[config.mk]
export PLATFORM = ihp-sg13g2
export DESIGN_NAME = fetch_unit
export DESIGN_NICKNAME = d
export VERILOG_FILES = /design/src/rtl/riscy_pkg.sv /design/src/rtl/fetch_unit_pc_reg.sv /design/src/rtl/fetch_unit.sv
export SDC_FILE = /design/constraint.sdc
export NUM_CORES = 1
export LEC_CHECK = 0
export ABC_AREA = 0
export ABC_CLOCK_PERIOD_IN_PS = 1700
export BUFFER_PORTS_ARGS = -buffer_cell sg13g2_buf_2
export CAP_MARGIN = 40
export CORE_ASPECT_RATIO = 1.2
export CORE_MARGIN = 20
export CORE_UTILIZATION = 50
export DETAILED_ROUTE_END_ITERATION = 8
export MAX_ROUTING_LAYER = Metal4
export PLACE_DENSITY = 0.82
export SLEW_MARGIN = 20
export SYNTH_ARGS = -nofsm -noshare
export SYNTH_HDL_FRONTEND = slang
export SYNTH_SLANG_ARGS = --single-unit
export TNS_END_PERCENT = 50
[constraint.sdc]
create_clock -name clk -period 1.7 [get_ports clk]
set_input_delay 0.17 -clock clk [delete_from_list [all_inputs] [get_ports clk]]
set_output_delay 0.17 -clock clk [all_outputs]
set_load 0.1 [all_outputs]
[src/rtl/riscy_pkg.sv]
// Shared definitions for the riscy32_single core.
//   fetch_state_t : fetch FSM state encoding (IDLE, REQ, WAIT, HOLD, HALT)
//   INSTR_NOP     : canonical NOP (addi x0, x0, 0) used to blank Instr
//   OP_*          : base RV32I major opcodes decoded by control
//   is_word_aligned() : true when an address has bits [1:0] == 0
package riscy_pkg;

  typedef enum logic [2:0] {
    IDLE = 3'd0,
    REQ  = 3'd1,
    WAIT = 3'd2,
    HOLD = 3'd3,
    HALT = 3'd4
  } fetch_state_t;

  localparam logic [31:0] INSTR_NOP = 32'h0000_0013;

  localparam logic [6:0] OP_LOAD   = 7'b000_0011;
  localparam logic [6:0] OP_STORE  = 7'b010_0011;
  localparam logic [6:0] OP_RTYPE  = 7'b011_0011;
  localparam logic [6:0] OP_ITYPE  = 7'b001_0011;
  localparam logic [6:0] OP_BRANCH = 7'b110_0011;
  localparam logic [6:0] OP_JAL    = 7'b110_1111;
  localparam logic [6:0] OP_JALR   = 7'b110_0111;
  localparam logic [6:0] OP_LUI    = 7'b011_0111;
  localparam logic [6:0] OP_AUIPC  = 7'b001_0111;

  function automatic logic is_word_aligned(input logic [1:0] low_bits);
    return (low_bits == 2'b00);
  endfunction

endpackage

[src/rtl/fetch_unit_pc_reg.sv]
// Program-counter register with next-PC selection.
//   clk, rst   : clock, asynchronous active-high reset (PC <= RESET_PC)
//   we         : load next_pc into the PC this cycle
//   pc_src     : 1 selects pc_target, 0 selects pc_plus4
//   pc_target  : branch/jump target
//   pc         : current PC
//   pc_plus4   : pc + 4, wrapping modulo 2^XLEN
//   next_pc    : candidate next PC (mux output)
//   misalign   : next_pc is not word aligned
module pc_reg
  import riscy_pkg::*;
#(
  parameter int              XLEN     = 32,
  parameter logic [XLEN-1:0] RESET_PC = '0
) (
  input  logic            clk,
  input  logic            rst,
  input  logic            we,
  input  logic            pc_src,
  input  logic [XLEN-1:0] pc_target,
  output logic [XLEN-1:0] pc,
  output logic [XLEN-1:0] pc_plus4,
  output logic [XLEN-1:0] next_pc,
  output logic            misalign
);

  // Plain modular add: 0xFFFF_FFFC + 4 wraps to 0 with no error flagged.
  assign pc_plus4 = pc + XLEN'(4);
  assign next_pc  = pc_src ? pc_target : pc_plus4;
  assign misalign = !is_word_aligned(next_pc[1:0]);

  always_ff @(posedge clk or posedge rst) begin
    if (rst) begin
      pc <= RESET_PC;
    end else if (we) begin
      pc <= next_pc;
    end
  end

endmodule

[src/rtl/fetch_unit.sv]
// Program-counter and instruction-fetch stage.
//   clk, rst        : clock, asynchronous active-high reset
//   PCSrc, PCTarget : next-PC select and target, sampled on HOLD & Retire
//   Retire          : core consumed Instr (only meaningful in HOLD)
//   ImemReqValid/ImemReqReady/ImemAddr : fetch request handshake
//   ImemRespValid/ImemRespData         : fetch response
//   Instr, InstrValid : held instruction for decode (NOP when not valid)
//   PC, PCPlus4       : current instruction address and its successor
//   MisalignErr       : sticky, set when a misaligned next PC was selected
module fetch_unit
  import riscy_pkg::*;
#(
  parameter int              XLEN     = 32,
  parameter logic [XLEN-1:0] RESET_PC = '0
) (
  input  logic            clk,
  input  logic            rst,
  input  logic            PCSrc,
  input  logic [XLEN-1:0] PCTarget,
  input  logic            Retire,
  output logic            ImemReqValid,
  input  logic            ImemReqReady,
  output logic [XLEN-1:0] ImemAddr,
  input  logic            ImemRespValid,
  input  logic [31:0]     ImemRespData,
  output logic [31:0]     Instr,
  output logic            InstrValid,
  output logic [XLEN-1:0] PC,
  output logic [XLEN-1:0] PCPlus4,
  output logic            MisalignErr
);

  fetch_state_t    state;
  logic [31:0]     instr_q;
  logic            req_valid;
  logic            instr_valid;
  logic            misalign_err;
  logic            pc_we;
  logic            next_misalign;
  logic [XLEN-1:0] next_pc;
  logic [XLEN-1:0] pc;
  logic [XLEN-1:0] pc_plus4;

  // The PC advances only on a clean retire; a misaligned target leaves the
  // PC pointing at the instruction that produced it.
  assign pc_we = (state == HOLD) && Retire && !next_misalign;

  pc_reg #(
    .XLEN    (XLEN),
    .RESET_PC(RESET_PC)
  ) u_pc_reg (
    .clk      (clk),
    .rst      (rst),
    .we       (pc_we),
    .pc_src   (PCSrc),
    .pc_target(PCTarget),
    .pc       (pc),
    .pc_plus4 (pc_plus4),
    .next_pc  (next_pc),
    .misalign (next_misalign)
  );

  always_ff @(posedge clk or posedge rst) begin
    if (rst) begin
      state        <= IDLE;
      instr_q      <= INSTR_NOP;
      req_valid    <= 1'b0;
      instr_valid  <= 1'b0;
      misalign_err <= 1'b0;
    end else begin
      unique case (state)
        IDLE: begin
          req_valid <= 1'b1;
          state     <= REQ;
        end
        // Request stays asserted with a stable address until accepted.
        REQ: begin
          if (ImemReqReady) begin
            req_valid <= 1'b0;
            state     <= WAIT;
          end
        end
        // Only place a response is accepted; one request is ever outstanding.
        WAIT: begin
          if (ImemRespValid) begin
            instr_q     <= ImemRespData;
            instr_valid <= 1'b1;
            state       <= HOLD;
          end
        end
        HOLD: begin
          if (Retire) begin
            instr_valid <= 1'b0;
            if (next_misalign) begin
              misalign_err <= 1'b1;
              state        <= HALT;
            end else begin
              req_valid <= 1'b1;
              state     <= REQ;
            end
          end
        end
        HALT: begin
          state <= HALT;
        end
        default: begin
          req_valid   <= 1'b0;
          instr_valid <= 1'b0;
          state       <= IDLE;
        end
      endcase
    end
  end

  assign ImemReqValid = req_valid;
  assign ImemAddr     = pc;
  assign InstrValid   = instr_valid;
  // instr_valid is high exactly in HOLD, so this blanks Instr everywhere else.
  assign Instr        = instr_valid ? instr_q : INSTR_NOP;
  assign PC           = pc;
  assign PCPlus4      = pc_plus4;
  assign MisalignErr  = misalign_err;

  // Unused next_pc tap kept visible for debug; fold into a reduction so it
  // is referenced.
  logic next_pc_unused;
  assign next_pc_unused = ^next_pc;

endmodule

==> results of run 1 <==
## per-layer routing
layer | global-route usage [%] | vias to the layer above | routed length (um)
Metal4 | 0.289 | 0 | 904
Metal5 | - | - | 0
Metal2 | 25.9 | 2045 | 10800
Metal3 | 15.2 | 172 | 9240
Metal1 | - | 2231 | -
## repair_timing
action,in CTS,in global routing
endpoints found under the hold margin,3,0
endpoints found under the setup margin,21,23
hold buffers,3,0
pin swaps,19,18
setup buffers,18,25
gates resized for setup,23,25
gates cloned,0,0
## through the flow
step                cells  instance area, um^2  setup slack [ns]
global route          759                10900            -0.184
finish                759                10900           -0.0935
CTS                   735                10600           -0.0474
detailed placement    687                 9920             0.152
global placement      687                 9920             0.196
floorplan             494                 7810            -0.486
## kinds of logic (layout without fill, tap and decap cells)
kind of cell,count (synthesis),count (layout),share of synthesized area [%]
AOI/OAI and AO/OA,63,63,8.11
xor gates and xnor gates,30,30,5.63
buffers and inverters,99,364,10.1
DFF,70,70,44.4
muxes,33,33,7.75
and+or+nand+nor,199,199,24.0
## Yosys cell counts, drive strengths merged, types with 9 or more instances
cell type   n
and2       39
nor3       11
a21oi      14
nand4      19
mux2       33
o21ai      27
a22oi      13
nand2      39
inv        21
dfrbpq     70
xnor2      27
nand2b     10
nand3      26
nor2       23
a21o        9
buf        78
## worst paths after layout
| kind | to | cells after the start |
|---|---|---|
| hold / removal | instr_q[13]$_DFFE_PP0P_ | 2 |
| setup / recovery | PCPlus4[29] | 8 |
| max in group asynchronous | u_pc_reg.pc[3]$_DFFE_PP0P_ | 4 |
| min in group asynchronous | u_pc_reg.pc[25]$_DFFE_PP0P_ | 2 |
| setup reg to reg | u_pc_reg.pc[24]$_DFFE_PP0P_ | 7 |
| hold reg to reg | MisalignErr$_DFFE_PP0P_ | 1 |
## layout make-up
type | instances | area (um^2)
Multi-Input combinational cell | 325 | 3620
Clock inverter | 10 | 54.4
Fill cell | 657 | 4060
Clock buffer | 17 | 392
Sequential cell | 70 | 3450
Timing Repair Buffer | 316 | 3290
Inverter | 21 | 114
## power groups by stage
| stage | clock network, W | registers [W] | logic (W) |
|---|---|---|---|
| floorplan | 0 | 0.00435 | 0.00420 |
| global placement | 0 | 0.00343 | 0.00649 |
| detailed placement | 0 | 0.00347 | 0.00654 |
| CTS | 0.00121 | 0.00345 | 0.00666 |
| global route | 0.00129 | 0.00349 | 0.00707 |
| finish | 0.00120 | 0.00343 | 0.00682 |
==> metrics.md, run 1 <==
| Metric | Value |
|---|---|
| Worst skew pair latency | `~0.33 ns` |
| Tap Count | `0` |
| CP Cell Sequence | `and4_2 -> buf_1 -> buf_1 -> nand2_1 -> or4_1 -> nor2_2 -> xnor2_1 -> buf_16` |
| Clock tree sinks | `70` |
| Worst Path Max Fanout | `3` |
| GRT overflow | `0` |
| Max-Cap Viols | `0` |
| Final ANT Viol Nets | `0` |
| P&R area growth vs syn | `41.3%` |
| Pin count of the biggest net entering global routing | `17` |
| Worst path arrival time | `1.62 ns` |
| Total power | `0.0114 W` |
| Worst hold-check path type | `in2reg` |
| Vias/cell | `5.86` |
| Clock skew | `0.00349 ns` |
| CP top delay family | `simple AND/OR/NAND/NOR gates` |
| Worst hold path startpoint | `ImemRespData[13]` |
| Run status | `complete, but fails checks` |
| Clock share of power | `approximately a tenth` |
| Drt wl/cell | `approximately 28 um` |
| Die width | `between 150 and 200 um` |
| Crit-path max cell delay | `roughly 0.25 ns` |
| PD cells | `between 1000 and 1500 nW/um^2` |
| Antenna violations before repair | `0` |
| Ratio of final minimum period to clock period | `105%` |
| Synth warn | `1` |
| Max frequency | `roughly 0.56 GHz` |
| Internal Power | `0.00563 W` |
| CP dominant cell by count | `buf_1` |
| Fin crit period | `around 1.8 ns` |
| Worst setup path start | `u_pc_reg.pc[19]$_DFFE_PP0P_` |
| Total wire length | `21.0 mm` |
| Commonest non-fill, non-tap cell in the layout | `buf_2` |
| Synthesized instance count | `494` |
| Crit path kind | `reg2out` |
| CTS tree | `built` |
| Pins over their fanout limit | `1` |
| N_diodes | `0` |
| Die height | `176 um` |
| Synthesized area per cell | `15.7 um^2` |
| Clock buffer count from CTS | `17` |
| Top cells by area, synth | `dfrbpq_1 (44%), mux2_1 (7.7%), buf_1 (5.9%), xnor2_1 (5.1%), and2_1 (4.6%)` |
| Max IR drop VDD | `around 0.016 V` |
| RD Place Congestion | `0.756` |
| DRC Markers | `0` |
| I/O pin count | `between 200 and 250` |
| Final Core Density | `about 73%` |
| Slew @ Worst Pin | `0.235 ns` |
| Internal reg-to-reg setup slack | `0.20 ns` |
| Main synth FF type | `dfrbpq_1` |
| Setup TNS | `-0.359 ns` |
| CP max stage cell | `or4_1` |
| Sequential cell area fraction in the yosys report | `between 40% and 50%` |
| DIE AREA | `around 27000 um^2` |
| Initial Util | `between 50% and 60%` |
| Post-synthesis register bit count | `70` |
| Psw | `around 0.0058 W` |
| Buffers on Ports | `200` |
| Worst path bufs/invs | `3` |
| Seq pwr share | `~30%` |
| Post-synth top area share | `44.4%` |
| Critical path startpoint category | `flop` |
| Worst hold slack | `between 0.02 and 0.03 ns` |
| Crit. End Element | `primary output` |
| Leak pwr | `between 300 and 400 nW` |
| Vias in the first global route | `~4400` |
| Commonest non-fill, non-tap cells in the layout | `buf_2 (195), buf_1 (93), dfrbpq_1 (58)` |
| Total GRT Usage | `13.9%` |
| Hpwl dp | `between 15 and 20 mm` |
| Worst r2r src | `state[1]$_DFFE_PP0P_` |
| Via count | `4448` |
| H-tree level count | `4` |
| Synthesized area | `7730 um^2` |
| Worst path required time | `roughly 1.5 ns` |
| Max-slew violation count | `0` |
| Share of layout cells above drive strength 1 | `roughly 36%` |
| Violated checks | `fanout limit, setup timing` |
| Worst setup margin | `-0.0935 ns` |
| Setup Viol. Count Final | `9` |
| RSZ-0062 raised after global routing | `true` |
| Layout Nets | `821` |
| Clock Path Buffers | `2` |
| Relative slew slack | `90.6%` |
| Syn Nets | `between 500 and 600` |
| Switching Share | `between 50% and 60%` |
| Site Rows | `35` |
| Yosys top cell by area | `dfrbpq_1` |
| Drt first-iter violations | `roughly 280` |
| Hold Violations, Final | `0` |
| First-pass GRT wire length | `just over 30 mm` |
| Total core area | `roughly 15000 um^2` |
| Root Driver | `buf_4` |
| Logic pwr share | `between 50 and 60%` |
| Post-synth cell types | `30` |
| DR pass1 iterations | `4` |
| CTS clk-pin slew, worst paths | `0.03 ns` |
(Power assumes the default switching activity.)
==> inputs of run 2 (changes only) <==
--- a/config.mk
+++ b/config.mk
@@ -9,12 +9,14 @@
 export ABC_CLOCK_PERIOD_IN_PS = 1700
 export BUFFER_PORTS_ARGS = -buffer_cell sg13g2_buf_2
 export CAP_MARGIN = 40
+export CELL_PAD_IN_SITES_DETAIL_PLACEMENT = 0
+export CELL_PAD_IN_SITES_GLOBAL_PLACEMENT = 1
 export CORE_ASPECT_RATIO = 1.2
 export CORE_MARGIN = 20
-export CORE_UTILIZATION = 50
+export CORE_UTILIZATION = 38
 export DETAILED_ROUTE_END_ITERATION = 8
 export MAX_ROUTING_LAYER = Metal4
-export PLACE_DENSITY = 0.82
+export PLACE_DENSITY_LB_ADDON = 0.1
 export SLEW_MARGIN = 20
 export SYNTH_ARGS = -nofsm -noshare
 export SYNTH_HDL_FRONTEND = slang
==> run 2 against run 1 <==
Sequential share of layout area decreased by 1.5 points. Clock power increased by 68%. Register-to-register slack improved by 0.05 ns. Via count is 2.8% lower. Critical path depth is 1 lower. Sequential power is essentially flat. First-iteration DRC count fell by 22%. Die area rose by 23%. Worst setup slack better by 0.081 ns. Global-route usage fell by 1.8 points. Count of clock-buffer cells in the layout did not move. The flow still finishes with violations (fanout limit, setup timing). Maximum frequency rose by 4.7%. Critical endpoint is now PCPlus4[25].
==> metrics.md, run 2 (synthesis results as in run 1) <==
| Metric | Value |
|---|---|
| Worst path required time | `1.53 ns` |
| Clock Path Buffers | `2` |
| Tap Count | `0` |
| Root Driver | `buf_8` |
| Worst hold-check path type | `in2reg` |
| DRC Markers | `0` |
| Hold Violations, Final | `0` |
| Hpwl dp | `17.9 mm` |
| Max frequency | `roughly 0.6 GHz` |
| WL Metal3 | `10.0 mm` |
| Via count | `roughly 4300` |
| P&R area growth vs syn | `48.6%` |
| Commonest non-fill, non-tap cells in the layout | `buf_2 (188), buf_1 (102), dfrbpq_1 (56)` |
| Ratio of final minimum period to clock period | `101%` |
| First-pass GRT wire length | `~33 mm` |
| Fin crit period | `about 1.7 ns` |
| Die height | `196 um` |
| Crit. End Element | `primary output` |
| Metal2 wire length | `11.6 mm` |
| CP Cell Sequence | `and4_2 -> nand4_1 -> buf_1 -> nor3_2 -> buf_1 -> xor2_1 -> buf_16` |
| Worst path arrival time | `about 1.5 ns` |
| RD Place Congestion | `0.741` |
| Crit-path max cell delay | `~0.21 ns` |
| GRT overflow | `0` |
| Run status | `complete, but fails checks` |
| Layout Nets | `825` |
| CP max stage cell | `and4_2` |
| Total power | `approximately 0.012 W` |
| Final ANT Viol Nets | `0` |
| Worst r2r src | `state[1]$_DFFE_PP0P_` |
| Total wire length | `roughly 22 mm` |
| Crit path kind | `reg2out` |
| Register area | `approximately 3500 um^2` |
| Commonest non-fill, non-tap cell in the layout | `buf_2` |
| CP dominant cell by count | `buf_1` |
| Critical path startpoint category | `flop` |
| Setup TNS | `-0.0129 ns` |
| PD cells | `around 1100 nW/um^2` |
| Initial Util | `just under 40%` |
| Max-slew violation count | `0` |
| Vias in the first global route | `roughly 4500` |
| H-tree level count | `4` |
| Drt wl/cell | `approximately 29 um` |
| Site Rows | `40` |
| Area of the multi-input gates | `approximately 3600 um^2` |
| Worst Path Max Fanout | `4` |
| Slew @ Worst Pin | `~0.25 ns` |
| DR WL Metal4 | `between 300 and 400 um` |
| Max IR drop VDD | `between 0.01 and 0.015 V` |
| Setup Viol. Count Final | `1` |
| Max-Cap Viols | `0` |
| Clock buffer count from CTS | `17` |
| Worst hold path startpoint | `ImemRespData[15]` |
| Clock tree sinks | `70` |
| Total core area | `approximately 20000 um^2` |
| I/O pin count | `201` |
| Pin count of the biggest net entering global routing | `17` |
| Worst setup margin | `-0.0129 ns` |
| Antenna violations before repair | `0` |
| Vias/cell | `about 5.7` |
| Violated checks | `fanout limit, setup timing` |
| Pins over their fanout limit | `1` |
| Fillcell total | `about 1100` |
| Share of layout cells above drive strength 1 | `roughly a third` |
| Total GRT Usage | `~12%` |
| Leak pwr | `605 nW` |
| Worst slack, placed | `~0.12 ns` |
| N_diodes | `0` |
| Clock skew | `around 0.010 ns` |
| Relative slew slack | `roughly nine tenths` |
| CTS tree | `built` |
| Drt first-iter violations | `220` |
| DR pass1 iterations | `4` |
| RSZ-0062 raised after global routing | `true` |
| CTS clk-pin slew, worst paths | `0.03 ns` |
| DIE AREA | `around 33000 um^2` |
| Buffers on Ports | `200` |
| Worst skew pair latency | `0.30 ns` |
| Worst setup path start | `u_pc_reg.pc[17]$_DFFE_PP0P_` |
| Die width | `about 170 um` |
-- run 2: cell count changes in the layout (fill, tap and decap cells not counted), sizes merged --
cell / previous run / this run
buf: 330 / 334
-- run 2: what timing repair did --
item | CTS | global route
endpoints found under the hold margin | 3 | 0
pin swaps | 21 | 15
gates resized for setup | 20 | 12
setup buffers | 24 | 16
setup endpoints to repair | 19 | 20
hold buffers | 3 | 0
-- run 2: metal layers --
layer	vias to the layer above	part of all wire, %	GRT usage [%]
Metal1	2245	-	-
Metal2	2015	53	22.2
Metal3	62	45	13.8
Metal4	0	1.8	0
Metal5	-	0	-
-- run 2: layout make-up --
| type | instances | share of cell area, % |
|---|---|---|
| multi-input cells | 325 | 31.4 |
| clock buffers | 17 | 6.52 |
| repair buffers | 320 | 30.5 |
| inverters | 21 | 0.995 |
| flip-flops and latches | 70 | 30.1 |
| clock inverters | 10 | 0.474 |
-- run 2: report_power, final --
| part | switching [W] | total [W] | internal, W |
|---|---|---|---|
| Combinational | 0.00508 | 0.00695 | 0.00187 |
| Clock | 0.000600 | 0.00202 | 0.00142 |
| Sequential | 0.000286 | 0.00344 | 0.00315 |
-- run 2: final timing paths --
check,end,slack (ns),depth (start not counted)
min in group asynchronous,instr_q[18]$_DFFE_PP0P_,0.24,2
max in group asynchronous,u_pc_reg.pc[0]$_DFFE_PP0P_,0.86,5
max reg2reg,u_pc_reg.pc[17]$_DFFE_PP0P_,0.25,7
min reg2reg,instr_q[0]$_DFFE_PP1P_,0.30,2
min,instr_q[15]$_DFFE_PP0P_,0.06,2
max,PCPlus4[25],-0.01,7
-- run 2: through the flow --
step / instances / util (%) / hold WS (ns) / cell area [um^2]
finish: 763 / 58.6 / 0.0610 / 11500
global route: 763 / 58.6 / 0.0401 / 11500
CTS: 747 / 57.7 / 0.0383 / 11300
detailed placement: 693 / 52.1 / 0.296 / 10200
global placement: 691 / 52.1 / 0.293 / 10200
floorplan: 494 / - / 0.242 / 7810
-- run 2: worst max-delay path, delay by kind of cell, from the launching register on --
| family | cells | cell delay (ns) |
|---|---|---|
| xor+xnor | 1 | 0.18 |
| buf+inv | 3 | 0.37 |
| flops | 1 | 0.18 |
| simple gates | 3 | 0.51 |
==> inputs of run 3 (changes only) <==
--- a/config.mk
+++ b/config.mk
@@ -10,13 +10,13 @@
 export BUFFER_PORTS_ARGS = -buffer_cell sg13g2_buf_2
 export CAP_MARGIN = 40
 export CELL_PAD_IN_SITES_DETAIL_PLACEMENT = 0
-export CELL_PAD_IN_SITES_GLOBAL_PLACEMENT = 1
+export CELL_PAD_IN_SITES_GLOBAL_PLACEMENT = 2
 export CORE_ASPECT_RATIO = 1.2
 export CORE_MARGIN = 20
-export CORE_UTILIZATION = 38
+export CORE_UTILIZATION = 30
 export DETAILED_ROUTE_END_ITERATION = 8
 export MAX_ROUTING_LAYER = Metal4
-export PLACE_DENSITY_LB_ADDON = 0.1
+export PLACE_DENSITY_LB_ADDON = 0.25
 export SLEW_MARGIN = 20
 export SYNTH_ARGS = -nofsm -noshare
 export SYNTH_HDL_FRONTEND = slang
==> run 3 against run 2 <==
The flow still finishes with violations (fanout limit, setup timing). Cell count rose by 0.13%. Count of clock-buffer cells in the layout did not move. Critical path depth stayed put. First-iteration DRC count down 17%. Die area is 21% higher. Register-to-register slack worse by 0.24 ns. Hold slack improved by 0.0046 ns.
==> metrics.md, run 3 (synthesis results as in run 1) <==
| Metric | Value |
|---|---|
| Run status | `complete, but fails checks` |
| Violated checks | `fanout limit, setup timing` |
| Vias/cell | `5.46` |
| Clock Path Buffers | `2` |
| Site Rows | `45` |
| Root Driver | `buf_8` |
| Layout Nets | `around 830` |
| Seq pwr share | `between 20% and 30%` |
| Drt wl/cell | `29.6 um` |
| Worst path arrival time | `1.55 ns` |
| Total power | `approximately 0.012 W` |
| Max IR drop VDD | `~0.0095 V` |
| Crit path kind | `reg2out` |
| RSZ-0062 raised after global routing | `true` |
| DRC Markers | `0` |
| GRT overflow | `0` |
| I/O pin count | `about 200` |
| Clock share of power | `16.2%` |
| Tap Count | `0` |
| Setup Viol. Count Final | `5` |
| Drt first-iter violations | `approximately 180` |
| Die width | `between 150 and 200 um` |
| Clock tree sinks | `70` |
| PD cells | `roughly 1100 nW/um^2` |
| Clock skew | `0.00413 ns` |
| Die height | `around 220 um` |
| Crit. End Element | `primary output` |
| First-pass GRT wire length | `roughly 33 mm` |
| Worst Hold End | `instr_q[24]$_DFFE_PP0P_` |
| Internal Power | `approximately 0.0065 W` |
| Worst Path Max Fanout | `3` |
| Max-slew violation count | `0` |
| Hold Path Depth | `2` |
| Fin crit period | `1.72 ns` |
| CTS clk-pin slew, worst paths | `roughly 0.03 ns` |
| N_diodes | `0` |
| Final ANT Viol Nets | `0` |
| Leak pwr | `913 nW` |
| CTS tree | `built` |
| P&R area growth vs syn | `49.8%` |
| CP Cell Sequence | `and4_2 -> nand4_1 -> buf_2 -> buf_1 -> nor4_2 -> xnor2_1 -> buf_16` |
| CP max stage cell | `xnor2_1` |
| Total core area | `24800 um^2` |
| Reg-to-reg endpoint | `u_pc_reg.pc[28]$_DFFE_PP0P_` |
| DP Area | `10300 um^2` |
| Hpwl dp | `between 15 and 20 mm` |
| Switching Share | `47.7%` |
| Internal reg-to-reg setup slack | `0.01 ns` |
| Slew @ Worst Pin | `approximately 0.26 ns` |
| Buffers on Ports | `200` |
| Relative slew slack | `89.5%` |
| Psw | `about 0.006 W` |
| Total GRT Usage | `10.3%` |
| DIE AREA | `40300 um^2` |
| Worst hold-check path type | `in2reg` |
| Fin area | `11600 um^2` |
| Critical path startpoint category | `flop` |
| DR pass1 iterations | `4` |
| Max frequency | `0.581 GHz` |
| Crit-path max cell delay | `approximately 0.22 ns` |
| Ratio of final minimum period to clock period | `101%` |
| Clock buffer count from CTS | `17` |
| Pins over their fanout limit | `1` |
| Hold Violations, Final | `0` |
| Share of layout cells above drive strength 1 | `between 30% and 40%` |
| Max-Cap Viols | `0` |
| Worst hold path startpoint | `ImemRespData[24]` |
| Worst skew pair latency | `around 0.29 ns` |
| Worst path required time | `about 1.5 ns` |
| Via count | `4171` |
| Worst r2r path cells | `14` |
| Vias in the first global route | `4447` |
| Pin count of the biggest net entering global routing | `17` |
| Logic pwr share | `56.6%` |
| Initial Util | `31.1%` |
| Worst r2r src | `u_pc_reg.pc[22]$_DFFE_PP0P_` |
| Commonest non-fill, non-tap cells in the layout | `buf_2 (190), buf_1 (97), dfrbpq_1 (62)` |
| RD Place Congestion | `approximately 0.71` |
| H-tree level count | `4` |
| Worst setup margin | `-0.0209 ns` |
| Total wire length | `22.6 mm` |
| Antenna violations before repair | `0` |
| Commonest non-fill, non-tap cell in the layout | `buf_2` |
[run 3: worst max path at each step]
stage	from	to	slack (ns)	depth (start not counted)
after floorplan	u_pc_reg.pc[2]$_DFFE_PP0P_	PCPlus4[31]	-0.49	7
after global placement	u_pc_reg.pc[21]$_DFFE_PP0P_	PCPlus4[31]	0.15	5
after detailed placement	u_pc_reg.pc[21]$_DFFE_PP0P_	PCPlus4[31]	0.09	5
after CTS	u_pc_reg.pc[2]$_DFFE_PP0P_	PCPlus4[30]	-0.05	7
after global routing	u_pc_reg.pc[11]$_DFFE_PP0P_	PCPlus4[31]	-0.15	8
final	u_pc_reg.pc[22]$_DFFE_PP0P_	PCPlus4[31]	-0.02	7
[run 3: cell type report]
cell class / instances / area (um^2)
clock buffers: 17 / 749
clock inverters: 10 / 54.4
fillers: 1518 / 13200
inverters: 21 / 114
multi-input cells: 325 / 3610
flip-flops and latches: 70 / 3440
repair buffers: 321 / 3610
[run 3: repair_timing]
| item | CTS | global route |
|---|---|---|
| endpoints found under the setup margin | 22 | 21 |
| resized for setup | 13 | 15 |
| hold endpoints to repair | 3 | 0 |
| hold buffers | 3 | 0 |
| pin swaps | 27 | 18 |
| setup buffers | 30 | 9 |
[run 3: power groups by stage]
stage	Sequential [W]	Combinational, W	Clock (W)
4_1_cts	0.00341	0.00707	0.00206
3_5_place_dp	0.00342	0.00695	0
5_1_grt	0.00347	0.00739	0.00213
2_1_floorplan	0.00435	0.00420	0
3_3_place_gp	0.00340	0.00696	0
6_report	0.00340	0.00707	0.00202
[run 3: through the flow]
stage | TNS (ns) | utilization [%] | cells | setup slack, ns | hold WS [ns]
floorplan | -8.78 | - | 494 | -0.486 | 0.242
global placement | 0 | 41.5 | 695 | 0.146 | 0.294
detailed placement | 0 | 41.5 | 695 | 0.0942 | 0.295
CTS | -0.351 | 46.0 | 755 | -0.0546 | 0.0399
global route | -1.80 | 46.7 | 764 | -0.150 | 0.0404
finish | -0.0827 | 46.7 | 764 | -0.0209 | 0.0656
[run 3: worst max-delay path: cells and delay by family, from the launching register on]
| family | cells | cell delay, ns |
|---|---|---|
| AND/OR/NAND/NOR | 3 | 0.53 |
| buffers and inverters | 3 | 0.33 |
| XOR/XNOR | 1 | 0.22 |
| flip-flops | 1 | 0.18 |
[run 3: layer usage]
metal / part of all wire [%] / track usage [%] / wire (um) / vias up
Metal1: - / - / - / 2239
Metal2: 52 / 18.4 / 11900 / 1861
Metal3: 45 / 11.9 / 10200 / 71
Metal4: 2.5 / 0 / 557 / 0
Metal5: 0 / - / 0 / -
